`config.mk`:
```
export PLATFORM = ihp-sg13g2
export DESIGN_NAME = shader_spi_frontend
export DESIGN_NICKNAME = d
export VERILOG_FILES = /design/src/rtl/shader_spi_pkg.sv /design/src/rtl/shader_spi_frontend_sync_ff.sv /design/src/rtl/shader_spi_frontend.sv
export SDC_FILE = /design/constraint.sdc
export NUM_CORES = 1
export LEC_CHECK = 0
export BUFFER_PORTS_ARGS = -buffer_cell sg13g2_buf_2
export CORE_MARGIN = 18
export CORE_UTILIZATION = 36
export DETAILED_ROUTE_END_ITERATION = 16
export RECOVER_POWER = 25
export REMOVE_ABC_BUFFERS = 1
export SLEW_MARGIN = 0
export SYNTH_ARGS = -nofsm -noshare
export SYNTH_HDL_FRONTEND = slang
export SYNTH_SLANG_ARGS = --single-unit
```
`constraint.sdc`:
```
create_clock -name clk_i -period 1.55 [get_ports clk_i]
set_clock_uncertainty 0.1 [all_clocks]
set_input_delay 0.31 -clock clk_i [delete_from_list [all_inputs] [get_ports clk_i]]
set_output_delay 0.31 -clock clk_i [all_outputs]
set_load 0.05 [all_outputs]
```
`src/rtl/shader_spi_pkg.sv`:
```
// Shared types and constants for the shader SPI front-end.
// Command codes, command-FSM states and the byte width used across the block.
package shader_spi_pkg;

  localparam int BYTE_BITS = 8;

  typedef enum logic [7:0] {
    CMD_NOP        = 8'h00,
    CMD_WRITE_USER = 8'h01,
    CMD_READ_USER  = 8'h02,
    CMD_SHIFT      = 8'h03
  } cmd_e;

  typedef enum logic [1:0] {
    ST_CMD,
    ST_WR_USER,
    ST_RD_USER
  } state_e;

endpackage

```
`src/rtl/shader_spi_frontend_sync_ff.sv`:
```
// Single-bit multi-flop synchroniser bringing an asynchronous pin into clk_i.
// RESET_VAL lets each pin start from its idle level.
module sync_ff #(
  parameter int   STAGES    = 2,
  parameter logic RESET_VAL = 1'b0
) (
  input  logic clk_i,
  input  logic rst_i,
  input  logic d_i,
  output logic q_o
);

  logic [STAGES-1:0] sync_q;

  always_ff @(posedge clk_i) begin
    if (rst_i) begin
      sync_q <= {STAGES{RESET_VAL}};
    end else begin
      sync_q <= {sync_q[STAGES-2:0], d_i};
    end
  end

  assign q_o = sync_q[STAGES-1];

endmodule

```
`src/rtl/shader_spi_frontend.sv`:
```
// SPI slave front-end: assembles MOSI bytes in the pixel clock domain and turns them
// into user-register commands (command mode) or shader-memory load/shift pulses (data mode).
module shader_spi_frontend
  import shader_spi_pkg::*;
#(
  parameter int                  REG_SIZE    = 6,
  parameter logic [REG_SIZE-1:0] REG_DEFAULT = 6'd42,
  parameter int                  SYNC_STAGES = 2
) (
  input  logic                 clk_i,
  input  logic                 rst_i,
  input  logic                 spi_sclk_i,
  input  logic                 spi_mosi_i,
  input  logic                 spi_cs_i,
  output logic                 spi_miso_o,
  input  logic                 mode_i,
  output logic [BYTE_BITS-1:0] memory_instr_o,
  output logic                 memory_load_o,
  output logic                 memory_shift_o,
  output logic [REG_SIZE-1:0]  user_o
);

  logic sclk_s, mosi_s, cs_s;

  sync_ff #(.STAGES(SYNC_STAGES), .RESET_VAL(1'b0)) u_sync_sclk (
    .clk_i(clk_i), .rst_i(rst_i), .d_i(spi_sclk_i), .q_o(sclk_s)
  );
  sync_ff #(.STAGES(SYNC_STAGES), .RESET_VAL(1'b0)) u_sync_mosi (
    .clk_i(clk_i), .rst_i(rst_i), .d_i(spi_mosi_i), .q_o(mosi_s)
  );
  sync_ff #(.STAGES(SYNC_STAGES), .RESET_VAL(1'b1)) u_sync_cs (
    .clk_i(clk_i), .rst_i(rst_i), .d_i(spi_cs_i), .q_o(cs_s)
  );

  logic                 sclk_prev_q, cs_prev_q;
  logic                 fall_q, rise_q, mosi_q;
  logic [2:0]           bit_cnt_q;
  logic [BYTE_BITS-1:0] rx_q;
  logic                 byte_valid_q;
  logic [BYTE_BITS-1:0] tx_q;
  logic                 miso_q;
  state_e               state_q;
  logic [REG_SIZE-1:0]  user_q;
  logic [BYTE_BITS-1:0] instr_q;
  logic                 load_q, shift_q;

  logic cs_rise;
  assign cs_rise = cs_s & ~cs_prev_q;

  // Edges are registered one extra stage so MOSI is captured alongside the SCLK edge
  // it belongs to; the byte then takes one more cycle to turn into an output pulse.
  always_ff @(posedge clk_i) begin
    if (rst_i) begin
      sclk_prev_q  <= 1'b0;
      cs_prev_q    <= 1'b1;
      fall_q       <= 1'b0;
      rise_q       <= 1'b0;
      mosi_q       <= 1'b0;
      bit_cnt_q    <= 3'd0;
      rx_q         <= '0;
      byte_valid_q <= 1'b0;
      tx_q         <= '0;
      miso_q       <= 1'b0;
      state_q      <= ST_CMD;
      user_q       <= REG_DEFAULT;
      instr_q      <= '0;
      load_q       <= 1'b0;
      shift_q      <= 1'b0;
    end else begin
      sclk_prev_q  <= sclk_s;
      cs_prev_q    <= cs_s;
      fall_q       <= sclk_prev_q & ~sclk_s & ~cs_s;
      rise_q       <= ~sclk_prev_q & sclk_s & ~cs_s;
      mosi_q       <= mosi_s;
      byte_valid_q <= 1'b0;
      load_q       <= 1'b0;
      shift_q      <= 1'b0;

      if (cs_s) begin
        bit_cnt_q <= 3'd0;
      end else if (fall_q) begin
        rx_q         <= {rx_q[BYTE_BITS-2:0], mosi_q};
        bit_cnt_q    <= bit_cnt_q + 3'd1;
        byte_valid_q <= (bit_cnt_q == 3'd7);
      end

      // MISO presents the current MSB on each rising edge, then the register moves on.
      if (cs_s) begin
        miso_q <= 1'b0;
      end else if (rise_q) begin
        miso_q <= (state_q == ST_RD_USER) & tx_q[BYTE_BITS-1];
        tx_q   <= {tx_q[BYTE_BITS-2:0], 1'b0};
      end

      if (cs_rise) begin
        state_q <= ST_CMD;
        tx_q    <= '0;
      end else if (byte_valid_q) begin
        if (mode_i) begin
          instr_q <= rx_q;
          load_q  <= 1'b1;
          shift_q <= 1'b1;
        end else begin
          case (state_q)
            ST_CMD: begin
              case (rx_q)
                CMD_NOP:        ;
                CMD_WRITE_USER: state_q <= ST_WR_USER;
                CMD_READ_USER: begin
                  tx_q    <= BYTE_BITS'(user_q);
                  state_q <= ST_RD_USER;
                end
                CMD_SHIFT:      shift_q <= 1'b1;
                default:        ;
              endcase
            end
            ST_WR_USER: begin
              user_q  <= rx_q[REG_SIZE-1:0];
              state_q <= ST_CMD;
            end
            ST_RD_USER: begin
              tx_q    <= '0;
              miso_q  <= 1'b0;
              state_q <= ST_CMD;
            end
            default: state_q <= ST_CMD;
          endcase
        end
      end
    end
  end

  assign spi_miso_o     = miso_q;
  assign memory_instr_o = instr_q;
  assign memory_load_o  = load_q;
  assign memory_shift_o = shift_q;
  assign user_o         = user_q;

endmodule

```
; ---- Word level (Yosys, flattened, before mapping)
; Index checks and enable logic that the tools add are counted.
; Widths: inputs -> output; s select.
[totals]
ff_bits = 50
inputBits = 6
elab_cells = 67
[op_classes]
add_sub_neg = 1
eq_ne = 7
n_mux = 18
bitwise_logic = 14
reduce_logical = 9
[op_table]
columns = cell, count
row1 = $mux 8, 5
row2 = $eq 8x2->1 const B, 2
row3 = $pmux 8 s2, 1
row4 = $mux 1, 10
row5 = $eq 8x1->1 const B, 1
row6 = $not 1->1, 8
row7 = $and 1x1->1, 6
row8 = $reduce_and 3->1, 2
row9 = $reduce_or 3->1, 2
row10 = $pmux 2 s2, 1
row11 = $reduce_and 4->1, 1
row12 = $reduce_or 2->1, 2
row13 = $add 3x1->3 const B, 1
row14 = $eq 3x3->1 const B, 1
row15 = $ne 3x1->1 const B, 1
row16 = $eq 2x1->1 const B, 1
row17 = $eq 2x2->1 const B, 1
row18 = $logic_not 2->1, 1
row19 = $mux 2, 1
row20 = $reduce_and 2->1, 1

; ---- Depth between registers and ports, before layout
; Gate-level depths: netlist of the first run.
[logic_depth]
depth_word = 8
mapped_depth = 6
ltp_nobuf = 4

; ---- Modules after synthesis
; A second synthesis of the first run with hierarchy kept.
[hier_totals]
cells_unflattened = 217
area_unflattened_um2 = 3975.3
[modules_own_cells]
columns = module, n_inst, cells_each, area_each_um2
row1 = shader_spi_frontend, 1, 202, 3605.2
row2 = sync_ff, 3, 5, 123.4

; ---- Least setup slack after synthesis of the first run
; Ideal clock, no wire load.
[synth_path]
kind = in2reg
startpoint = in mode_i
endpoint = reg tx_q[0]
setup_ps = 123
arrival_time_ps = 861
required_ps = 1327
setup_slack_ps = 466
stages = 5
n_path_buf = 1
cell_sequence = nand2b_1 -> or3_1 -> o21ai_1 -> buf_2 -> o21ai_1
[synth_via]
elab_chain_len = 2
[synth_rtl]
columns = item, line_no
row1 = start: declaration, shader_spi_frontend.sv:16  ; input logic mode_i,
row2 = $mux 8, shader_spi_frontend.sv:99  ; if (mode_i) begin
row3 = $mux 8, shader_spi_frontend.sv:98  ; end else if (byte_valid_q) begin
row4 = end signal: assignment, shader_spi_frontend.sv:92  ; tx_q <= {tx_q[BYTE_BITS-2:0], 1'b0};
row5 = end signal: assignment, shader_spi_frontend.sv:110  ; tx_q <= BYTE_BITS'(user_q);
row6 = end: declaration, shader_spi_frontend.sv:40  ; logic [BYTE_BITS-1:0] tx_q;
; No other way between the ends.
; A chain may end at the register's enable or synchronous reset.

; ---- Final worst setup path of the first run
[layout_path]
startpoint = reg rx_q[2]
endpoint = reg tx_q[1]
[layout_via]
elab_chain_len = 5
[layout_rtl]
columns = item, line_no
row1 = start: declaration, shader_spi_frontend.sv:38  ; logic [BYTE_BITS-1:0] rx_q;
row2 = start signal: assignment, shader_spi_frontend.sv:82  ; rx_q <= {rx_q[BYTE_BITS-2:0], mosi_q};
row3 = $eq 8x2->1, shader_spi_frontend.sv:106  ; case (rx_q)
row4 = $mux 8, shader_spi_frontend.sv:106
row5 = $pmux 8 s2, shader_spi_frontend.sv:104  ; case (state_q)
row6 = $mux 8, shader_spi_frontend.sv:99
row7 = $mux 8, shader_spi_frontend.sv:98
; No other way between the ends.

==> results of run 1 <==
-- cell usage in the layout (no fill, tap or decap), drive strengths merged, types with 2 or more instances in the layout --
cell type and instances:
nand2 39, nor2 5, nor2b 13, nor3 10, nand4 7, a221oi 2
xnor2 2, nand2b 8, o21ai 7, inv 14, and2 5, a21oi 25
tiehi 50, dfrbpq 50, nand3 4, buf 41, or3 2, or2 6
mux2 6
-- layout make-up --
cell class	instances	area, sq um	area share, %
flip-flops and latches	50	2450	52.5
multi-input cells	145	1370	29.5
tie cells	50	363	7.78
repair buffers	32	270	5.80
clock buffers	9	131	2.80
inverters	8	43.5	0.934
clock inverters	6	32.7	0.700
-- sequential cells by signal, summed over array words and instances, names as in the netlist, 2 cells and up --
signal / cells
state_q: 2
rx_q: 8
memory_instr_o: 8
u_sync_cs.sync_q: 2
tx_q: 8
user_o: 6
u_sync_mosi.sync_q: 2
bit_cnt_q: 3
u_sync_sclk.sync_q: 2
-- critical path, cell delays in order (launching register included) --
cell and delay [ps]:
dfrbpq_1 220, or4_1 240, or3_1 150, o21ai_1 90, buf_1 180, o21ai_1 100
-- where the power goes --
| group | switching (W) | internal (W) |
|---|---|---|
| logic | 0.0000314 | 0.0000126 |
| clock network | 0.000289 | 0.000226 |
| registers | 0.00000261 | 0.00173 |
-- worst min-delay path by stage --
stage / from / endpoint / slack, ps
2_1_floorplan: sclk_prev_q$_SDFF_PP0_ / rise_q$_SDFF_PP0_ / 140
3_3_place_gp: u_sync_sclk.sync_q[1]$_SDFF_PP0_ / fall_q$_SDFF_PP0_ / 140
3_5_place_dp: sclk_prev_q$_SDFF_PP0_ / rise_q$_SDFF_PP0_ / 140
4_1_cts: spi_mosi_i / u_sync_mosi.sync_q[0]$_SDFF_PP0_ / 110
5_1_grt: spi_mosi_i / u_sync_mosi.sync_q[0]$_SDFF_PP0_ / 90
6_report: spi_mosi_i / u_sync_mosi.sync_q[0]$_SDFF_PP0_ / 120
-- kinds of logic after synthesis --
group / after synthesis / share of synthesized area (%)
AO/OA/AOI/OAI: 35 / 8.34
buffers and inverters: 17 / 3.25
multiplexers: 6 / 2.80
other: 1 / 0.183
XOR/XNOR: 3 / 1.10
AND/OR/NAND/NOR: 101 / 22.5
flip-flops: 50 / 61.9
-- layer usage --
layer | share of wire [%] | vias up | global-route usage [%]
Metal2 | 57 | 675 | 11.5
Metal1 | - | 878 | -
Metal4 | 0.45 | 0 | 0
Metal3 | 43 | 6 | 6.93
Metal5 | 0 | - | 0
-- stage by stage --
stage / util [%] / area, sq um
after floorplan: - / 4230
after global placement: 42.3 / 4500
after detailed placement: 42.3 / 4500
after CTS: 43.9 / 4660
after global routing: 43.9 / 4660
final: 43.9 / 4660
==> results.ini, run 1 <==
[hold_path]
hold_path.class = input pin to flop
hold_depth = 2

[placed_design]
dpl.hpwl_mm = 4.45
weighted_congestion_reported_at_the_end_of_routability_driven_placement = 0.463
numPortBuffers = 22
dpl.cell_count = 285
post-place-ws_ps = 208

[clock_tree]
cts-root-buf = buf_4
clk_slew_on_worst_s_h_paths_ps = 50
cts_hold_buf = 0
clk_path_buf_depth = 2
htree_num_levels = 3
cts_inserted_buffers = 9
cts_setup_buffers = 0
tritoncts = built
cts_repair_resize_count = 0
clkLatencyLatePin_ps = 240
clock_tree_sinks = 50

[run_status]
status = complete, no violations

[drt]
drt-initial-drc-count = 96
drt-pass1-iter-count = 4
viasPerCell = 5.20
routedWlPerCell_um = 19.9
routed-wl-metal4_um = 27
drt-total-wl_mm = 5.98
detail_route.drc_violations = 0
wire_length_on_metal2_mm = 3.40
vias = 1559
antenna_violating_nets_post_route = 0
routed-wl-metal3_mm = 2.56

[synthesis]
ys_top_cells_by_area = dfrbpq_1, nand2_1, a21oi_1
synth.cell_area_sq_mm = 0.00396
yosysSeqAreaShare_pct = 61.9
gate_count_after_technology_mapping = 213
synthMostInstantiatedCell = dfrbpq_1
yosys.area.top_type = dfrbpq_1
yosys_register_bits = 50
ys_top_cells_by_count = dfrbpq_1, nand2_1, a21oi_1
synth_top_area_share_pct = 61.9
netlist-cell-type-count = 28
synth-main-ff-cell = dfrbpq_1
synth.yosys.warnings = 1
avgSynthCellArea_sq_um = 18.6

[sta]
final-max-slew-violation-count = 0
grt_setup_unrepaired = false
worst-slew-pin-transition_ps = 365
period_minus_slack_ps = 1200
number_of_max_fanout_violations_in_the_final_report = 0
holdWs_ps = 122
finalHoldViolations = 0
setup_slack_ps = 353
post-route-period-util_pct = 77.3
tns_ps = 0
setup_viol_count_final = 0
slew-limit-headroom_pct = 85.4
max_clock_freq_mhz = 835

[finish]
num_antenna_cells = 0
final_layout_size_suffix_gt1_share_pct = 11.7
final_net_count = 302
final-instance-count-excl-fill = 300
area.growth.synth_to_final_pct = 17.8
fillCellCount = 657

[global_route]
global_route.usage.total_pct = 4.47
grt_remaining_overflow = 0
first_global_vias = 1587
grt_antenna_before_repair = 0
grt_pass1_wl_mm = 9.76
grt_start_max_net_pins = 9

[critical_path]
worst-r2r-cell-count = 5
worst-r2r-setup-slack_ps = 350
worst-endpoint-arrival_ps = 1210
worst-path-max-fanout = 8
endpoint_kind = flop
timing.setup.critical_path_class = flop to flop
worst-endpoint-required_ps = 1560
critical_path.reg2reg.startpoint = rx_q[2]$_SDFFE_PP0P_
end_of_the_critical_path = tx_q[1]$_SDFF_PP0_
cp-startpoint = rx_q[2]$_SDFFE_PP0P_
critical_register_to_register_path_endpoint = tx_q[1]$_SDFF_PP0_
critPathLaunchType = flop

[power]
power.density_cell_area_mw_per_mm2 = 491
report.power.total_w = 0.00229
max-vdd-ir-drop_mv = 2.73
leakagePower_nw = 387

[die]
rows = 27
die-area_sq_mm = 0.0198
dieWidth_um = 141
taps = 0
fp.coreArea_sq_mm = 0.0106
initial_core_utilization_pct = 37.2
top_level_ports = 23
chipHeight_um = 141

[flow_run]
max_cap_violations = 0

No activity file was read; power rests on OpenSTA's default activity.
==> run 2: changes to the inputs <==
clock period = 1.23 ns   (was 1.55 ns; I/O delays follow)
==> run 2 against run 1 <==
Net effect:
- sequential cell count did not move
- cell area rose by 1.1%
- count of clock-buffer cells in the layout did not move
- wire length fell by 0.67%
- non-clock buffer count rose by 7
- die area did not move
- register-to-register slack got worse by 290 ps
- clock power rose by 23%
- largest cell class unchanged
- largest power group unchanged
==> results.ini, run 2 (synthesized netlist as in run 1, its figures left out) <==
[clock_tree]
clk_slew_on_worst_s_h_paths_ps = 50  ; about the same
cts-root-buf = buf_4  ; unchanged
cts_hold_buf = 0  ; unchanged
cts_inserted_buffers = 9  ; unchanged
clock_tree_sinks = 50  ; unchanged
htree_num_levels = 3  ; unchanged
tritoncts = built  ; unchanged
cts_repair_resize_count = 0  ; unchanged
cts_setup_buffers = 0  ; unchanged
clk_path_buf_depth = 2  ; unchanged
clkLatencyLatePin_ps = 230  ; was 240 ps

[sta]
tns_ps = 0  ; unchanged
final-max-slew-violation-count = 0  ; unchanged
slew-limit-headroom_pct = 86.2  ; was 85.4%
number_of_max_fanout_violations_in_the_final_report = 0  ; unchanged
post-route-period-util_pct = 95.3  ; was 77.3%
max_clock_freq_mhz = 853  ; was 835 MHz
holdWs_ps = 62.8  ; was 122 ps
setup_viol_count_final = 0  ; unchanged
period_minus_slack_ps = 1170  ; was 1200 ps
finalHoldViolations = 0  ; unchanged
worst-slew-pin-transition_ps = 346  ; was 365 ps
grt_setup_unrepaired = false  ; unchanged

[power]
power.density_cell_area_mw_per_mm2 = 609  ; was 491 mW/mm^2
leakagePower_nw = 385  ; was 387 nW
max-vdd-ir-drop_mv = 12.9  ; was 2.73 mV

[global_route]
grt_antenna_before_repair = 0  ; unchanged
global_route.usage.total_pct = 4.42  ; was 4.47%
grt_pass1_wl_mm = 9.60  ; was 9.76 mm
grt_remaining_overflow = 0  ; unchanged
first_global_vias = 1612  ; was 1587
grt_start_max_net_pins = 9  ; unchanged

[die]
dieWidth_um = 141  ; unchanged
rows = 27  ; unchanged
die-area_sq_mm = 0.0198  ; unchanged
initial_core_utilization_pct = 37.2  ; unchanged
fp.coreArea_sq_mm = 0.0106  ; unchanged
chipHeight_um = 141  ; unchanged
top_level_ports = 23  ; unchanged
taps = 0  ; unchanged

[run_status]
status = complete, no violations  ; unchanged

[finish]
final_layout_size_suffix_gt1_share_pct = 11.4  ; was 11.7%
mostFrequentLayoutCells = dfrbpq_1, tiehi, nand2_1  ; unchanged
area.growth.synth_to_final_pct = 19.1  ; was 17.8%
final_net_count = 309  ; was 302
final_cell_area_sq_mm = 0.00471  ; was 0.00466 sq mm
final_util_pct = 44.3  ; was 43.9%
num_antenna_cells = 0  ; unchanged

[critical_path]
cp_slowest_stage_delay_ps = 230  ; was 240 ps
worst-endpoint-required_ps = 1250  ; was 1560 ps
crit_path_frequent_cell = o21ai_1  ; unchanged
timing.setup.critical_path_class = flop to flop  ; unchanged
worst-endpoint-arrival_ps = 1190  ; was 1210 ps
endpoint_kind = flop  ; unchanged
cell_by_cell_listing_of_the_critical_path = or4_1 -> or3_1 -> o21ai_1 -> buf_2 -> o21ai_1  ; was or4_1 -> or3_1 -> o21ai_1 -> buf_1 -> o21ai_1
critical-path-top-delay-family = simple AND/OR/NAND/NOR gates  ; unchanged
worst-path-buf-inv = 1  ; unchanged
crit_slowest_cell = or4_1  ; unchanged
worst-path-max-fanout = 8  ; unchanged
critPathLaunchType = flop  ; unchanged

[drt]
routed-wl-metal4_um = 41  ; was 27 um
viasPerCell = 5.06  ; was 5.20
detail_route.drc_violations = 0  ; unchanged
routed-wl-metal3_mm = 2.50  ; was 2.56 mm
drt-initial-drc-count = 120  ; was 96
drt-total-wl_mm = 5.94  ; was 5.98 mm
wire_length_on_metal2_mm = 3.40  ; about the same
drt-pass1-iter-count = 4  ; unchanged
routedWlPerCell_um = 19.3  ; was 19.9 um
vias = 1552  ; was 1559
antenna_violating_nets_post_route = 0  ; unchanged

[placed_design]
weighted_congestion_reported_at_the_end_of_routability_driven_placement = 0.464  ; was 0.463
numPortBuffers = 22  ; unchanged
dpl.hpwl_mm = 4.59  ; was 4.45 mm
placedInstanceArea_sq_mm = 0.00456  ; was 0.00450 sq mm

[hold_path]
hold_path.class = input pin to flop  ; unchanged

[flow_run]
max_cap_violations = 0  ; unchanged

[run 2: cell types whose count changed in the layout (fill, tap and decap cells not counted)]
cell   delta
buf_1     +7
[run 2: per-stage QoR]
| step | power, W | cells | setup slack (ps) |
|---|---|---|---|
| after global placement | 0.00227 | 292 | 56.8 |
| after CTS | 0.00289 | 307 | 57.1 |
| after detailed placement | 0.00227 | 292 | 50.1 |
| final | 0.00287 | 307 | 58.0 |
| after floorplan | 0.00224 | 253 | 86.7 |
| after global routing | 0.00297 | 307 | 1.31 |
[run 2: layout make-up]
type / count / area (sq um)
repair buffers: 39 / 321
clock inverters: 6 / 32.7
fillers: 640 / 5920
multi-input cells: 145 / 1370
clock buffers: 9 / 131
inverters: 8 / 43.5
tie cells: 50 / 363
flip-flops and latches: 50 / 2450
[run 2: metal layers]
layer   part of all wire, %  vias up  global-route usage [%]
Metal3                   42        9                    6.64
Metal4                 0.69        0                       0
Metal2                   57      650                    11.7
Metal5                    0        -                       0
Metal1                    -      893                       -
[run 2: worst paths after layout]
path / start / endpoint / slack, ps / depth (start not counted)
setup reg to reg: rx_q[4]$_SDFFE_PP0P_ / tx_q[0]$_SDFF_PP0_ / 60 / 5
hold reg to reg: sclk_prev_q$_SDFF_PP0_ / rise_q$_SDFF_PP0_ / 160 / 1
setup / recovery: rx_q[4]$_SDFFE_PP0P_ / tx_q[0]$_SDFF_PP0_ / 60 / 5
hold / removal: spi_mosi_i / u_sync_mosi.sync_q[0]$_SDFF_PP0_ / 60 / 2
[run 2: worst reg2reg max path, stage by stage, from the launching register on]
cell and delay, ps:
dfrbpq_1 220, or4_1 230, or3_1 150, o21ai_1 120, buf_2 150, o21ai_1 80
[run 2: power by group]
part / internal [W] / total (W) / switching, W
clock: 0.000284 / 0.000631 / 0.000347
combinational: 0.0000167 / 0.0000575 / 0.0000408
sequential: 0.00218 / 0.00218 / 0.00000229
==> run 3: changes to the inputs <==
clock period = 1.5 ns   (was 1.23 ns; I/O delays follow)
==> run 3 against run 2 <==
Net effect:
- non-clock buffer count decreased by 9
- die area is the same
- core utilization down 0.61 points
- combinational power shrank 22%
- fmax fell by 2.6%
- highest routed layer unchanged
- critical path type unchanged
- critical endpoint is now tx_q[4]$_SDFF_PP0_
- setup slack improved by 240 ps
==> results.ini, run 3 (synthesized netlist as in run 1, its figures left out) <==
[power]
sw_frac_of_total_pct = 13.8  ; was 13.6%
pwr-share-seq_pct = 75.9  ; was 76.0%
clockPowerShare_pct = 22.2  ; was 22.0%
power_frac_comb_pct = 1.9  ; was 2.0%
leakagePower_nw = 390  ; was 385 nW
net-switching-power_w = 0.000326  ; was 0.000390 W
p_int_w = 0.00203  ; was 0.00248 W
power.density_cell_area_mw_per_mm2 = 507  ; was 609 mW/mm^2
max-vdd-ir-drop_mv = 5.53  ; was 12.9 mV

[finish]
num_antenna_cells = 0  ; unchanged
final-instance-count-excl-fill = 298  ; was 307
mostFrequentLayoutCells = dfrbpq_1, tiehi, nand2_1  ; unchanged
final_layout_size_suffix_gt1_share_pct = 11.7  ; was 11.4%
area.growth.synth_to_final_pct = 17.4  ; was 19.1%
fillCellCount = 645  ; was 640
final_net_count = 300  ; was 309
final_util_pct = 43.7  ; was 44.3%

[clock_tree]
clock_tree_sinks = 50  ; unchanged
clk_path_buf_depth = 2  ; unchanged
htree_num_levels = 3  ; unchanged
tritoncts = built  ; unchanged
cts_hold_buf = 0  ; unchanged
clk_slew_on_worst_s_h_paths_ps = 50  ; about the same
cts_inserted_buffers = 9  ; unchanged
cts-root-buf = buf_4  ; unchanged
clkLatencyLatePin_ps = 240  ; was 230 ps
cts_setup_buffers = 0  ; unchanged
cts_repair_resize_count = 0  ; unchanged

[die]
dieWidth_um = 141  ; unchanged
fp.coreArea_sq_mm = 0.0106  ; unchanged
initial_core_utilization_pct = 37.2  ; unchanged
top_level_ports = 23  ; unchanged
rows = 27  ; unchanged
taps = 0  ; unchanged
die-area_sq_mm = 0.0198  ; unchanged
chipHeight_um = 141  ; unchanged

[critical_path]
cp_slowest_stage_delay_ps = 240  ; was 230 ps
worst-r2r-cell-count = 5  ; unchanged
worst-endpoint-required_ps = 1510  ; was 1250 ps
worst-path-max-fanout = 8  ; unchanged
crit_path_frequent_cell = o21ai_1  ; unchanged
worst-path-buf-inv = 1  ; unchanged
worst-endpoint-arrival_ps = 1220  ; was 1190 ps
crit_slowest_cell = or4_1  ; unchanged
critPathLaunchType = flop  ; unchanged
timing.setup.critical_path_class = flop to flop  ; unchanged
critical-path-top-delay-family = simple AND/OR/NAND/NOR gates  ; unchanged
cell_by_cell_listing_of_the_critical_path = or4_1 -> or3_1 -> o21ai_1 -> buf_1 -> o21ai_1  ; was or4_1 -> or3_1 -> o21ai_1 -> buf_2 -> o21ai_1
worst-path-stages = 5  ; unchanged
endpoint_kind = flop  ; unchanged

[drt]
routedWlPerCell_um = 20.1  ; was 19.3 um
drt-total-wl_mm = 6.00  ; was 5.94 mm
antenna_violating_nets_post_route = 0  ; unchanged
vias = 1550  ; was 1552
drt-pass1-iter-count = 4  ; unchanged
drt-initial-drc-count = 67  ; was 120
viasPerCell = 5.20  ; was 5.06
detail_route.drc_violations = 0  ; unchanged

[sta]
post-route-period-util_pct = 80.2  ; was 95.3%
worst-slew-pin-transition_ps = 359  ; was 346 ps
finalHoldViolations = 0  ; unchanged
number_of_max_fanout_violations_in_the_final_report = 0  ; unchanged
final-max-slew-violation-count = 0  ; unchanged
setup_slack_ps = 296  ; was 58.0 ps
grt_setup_unrepaired = false  ; unchanged
slew-limit-headroom_pct = 85.7  ; was 86.2%
period_minus_slack_ps = 1200  ; was 1170 ps
max_clock_freq_mhz = 831  ; was 853 MHz
setup_viol_count_final = 0  ; unchanged
tns_ps = 0  ; unchanged

[placed_design]
dpl.hpwl_mm = 4.53  ; was 4.59 mm
dpl.cell_count = 283  ; was 292
numPortBuffers = 22  ; unchanged
weighted_congestion_reported_at_the_end_of_routability_driven_placement = 0.465  ; was 0.464
post-place-ws_ps = 184  ; was 50.1 ps

[flow_run]
max_cap_violations = 0  ; unchanged

[global_route]
grt_remaining_overflow = 0  ; unchanged
first_global_vias = 1617  ; was 1612
grt_start_max_net_pins = 9  ; unchanged
global_route.usage.total_pct = 4.48  ; was 4.42%
grt_antenna_before_repair = 0  ; unchanged
grt_pass1_wl_mm = 9.69  ; was 9.60 mm

[hold_path]
hold_path.class = input pin to flop  ; unchanged
hold_depth = 2  ; unchanged

[run_status]
status = complete, no violations  ; unchanged

## run 3: cell count changes in the layout (fill, tap and decap cells not counted)
cell / before / now
buf_1: 18 / 9
## run 3: power by group through the flow
stage / sequential (W) / clock, W / combinational [W]
floorplan: 0.00181 / 0 / 0.0000254
global placement: 0.00181 / 0 / 0.0000429
detailed placement: 0.00181 / 0 / 0.0000437
CTS: 0.00179 / 0.000540 / 0.0000439
global route: 0.00179 / 0.000584 / 0.0000520
finish: 0.00179 / 0.000524 / 0.0000449
## run 3: worst paths after layout
| path | start | end | slack, ps |
|---|---|---|---|
| min reg2reg | u_sync_sclk.sync_q[1]$_SDFF_PP0_ | fall_q$_SDFF_PP0_ | 160 |
| min | spi_mosi_i | u_sync_mosi.sync_q[0]$_SDFF_PP0_ | 110 |
| max reg2reg | rx_q[2]$_SDFFE_PP0P_ | tx_q[4]$_SDFF_PP0_ | 300 |
| max | rx_q[2]$_SDFFE_PP0P_ | tx_q[4]$_SDFF_PP0_ | 300 |
## run 3: layout make-up
cell class              instances  area, sq um  share of cell area (%)
tie cells                      50          363                    7.81
repair buffers                 30          256                    5.50
clock inverters                 6         32.7                   0.703
multi-input cells             145         1370                    29.5
clock buffers                   9          131                    2.81
flip-flops and latches         50         2450                    52.7
inverters                       8         43.5                   0.937
## run 3: per-stage QoR
step / hold slack (ps) / power, W / area [sq um]
2_1_floorplan: 135 / 0.00184 / 4230
3_3_place_gp: 140 / 0.00186 / 4490
4_1_cts: 98.6 / 0.00237 / 4650
3_5_place_dp: 146 / 0.00186 / 4490
5_1_grt: 84.0 / 0.00242 / 4650
6_report: 113 / 0.00236 / 4650
## run 3: metal layers
layer	wire length [um]	share of wire, %	global-route usage, %	up-vias
Metal1	-	-	-	877
Metal2	3340	56	11.3	657
Metal3	2590	43	7.11	16
Metal4	65	1.1	0	0
Metal5	0	0	0	-
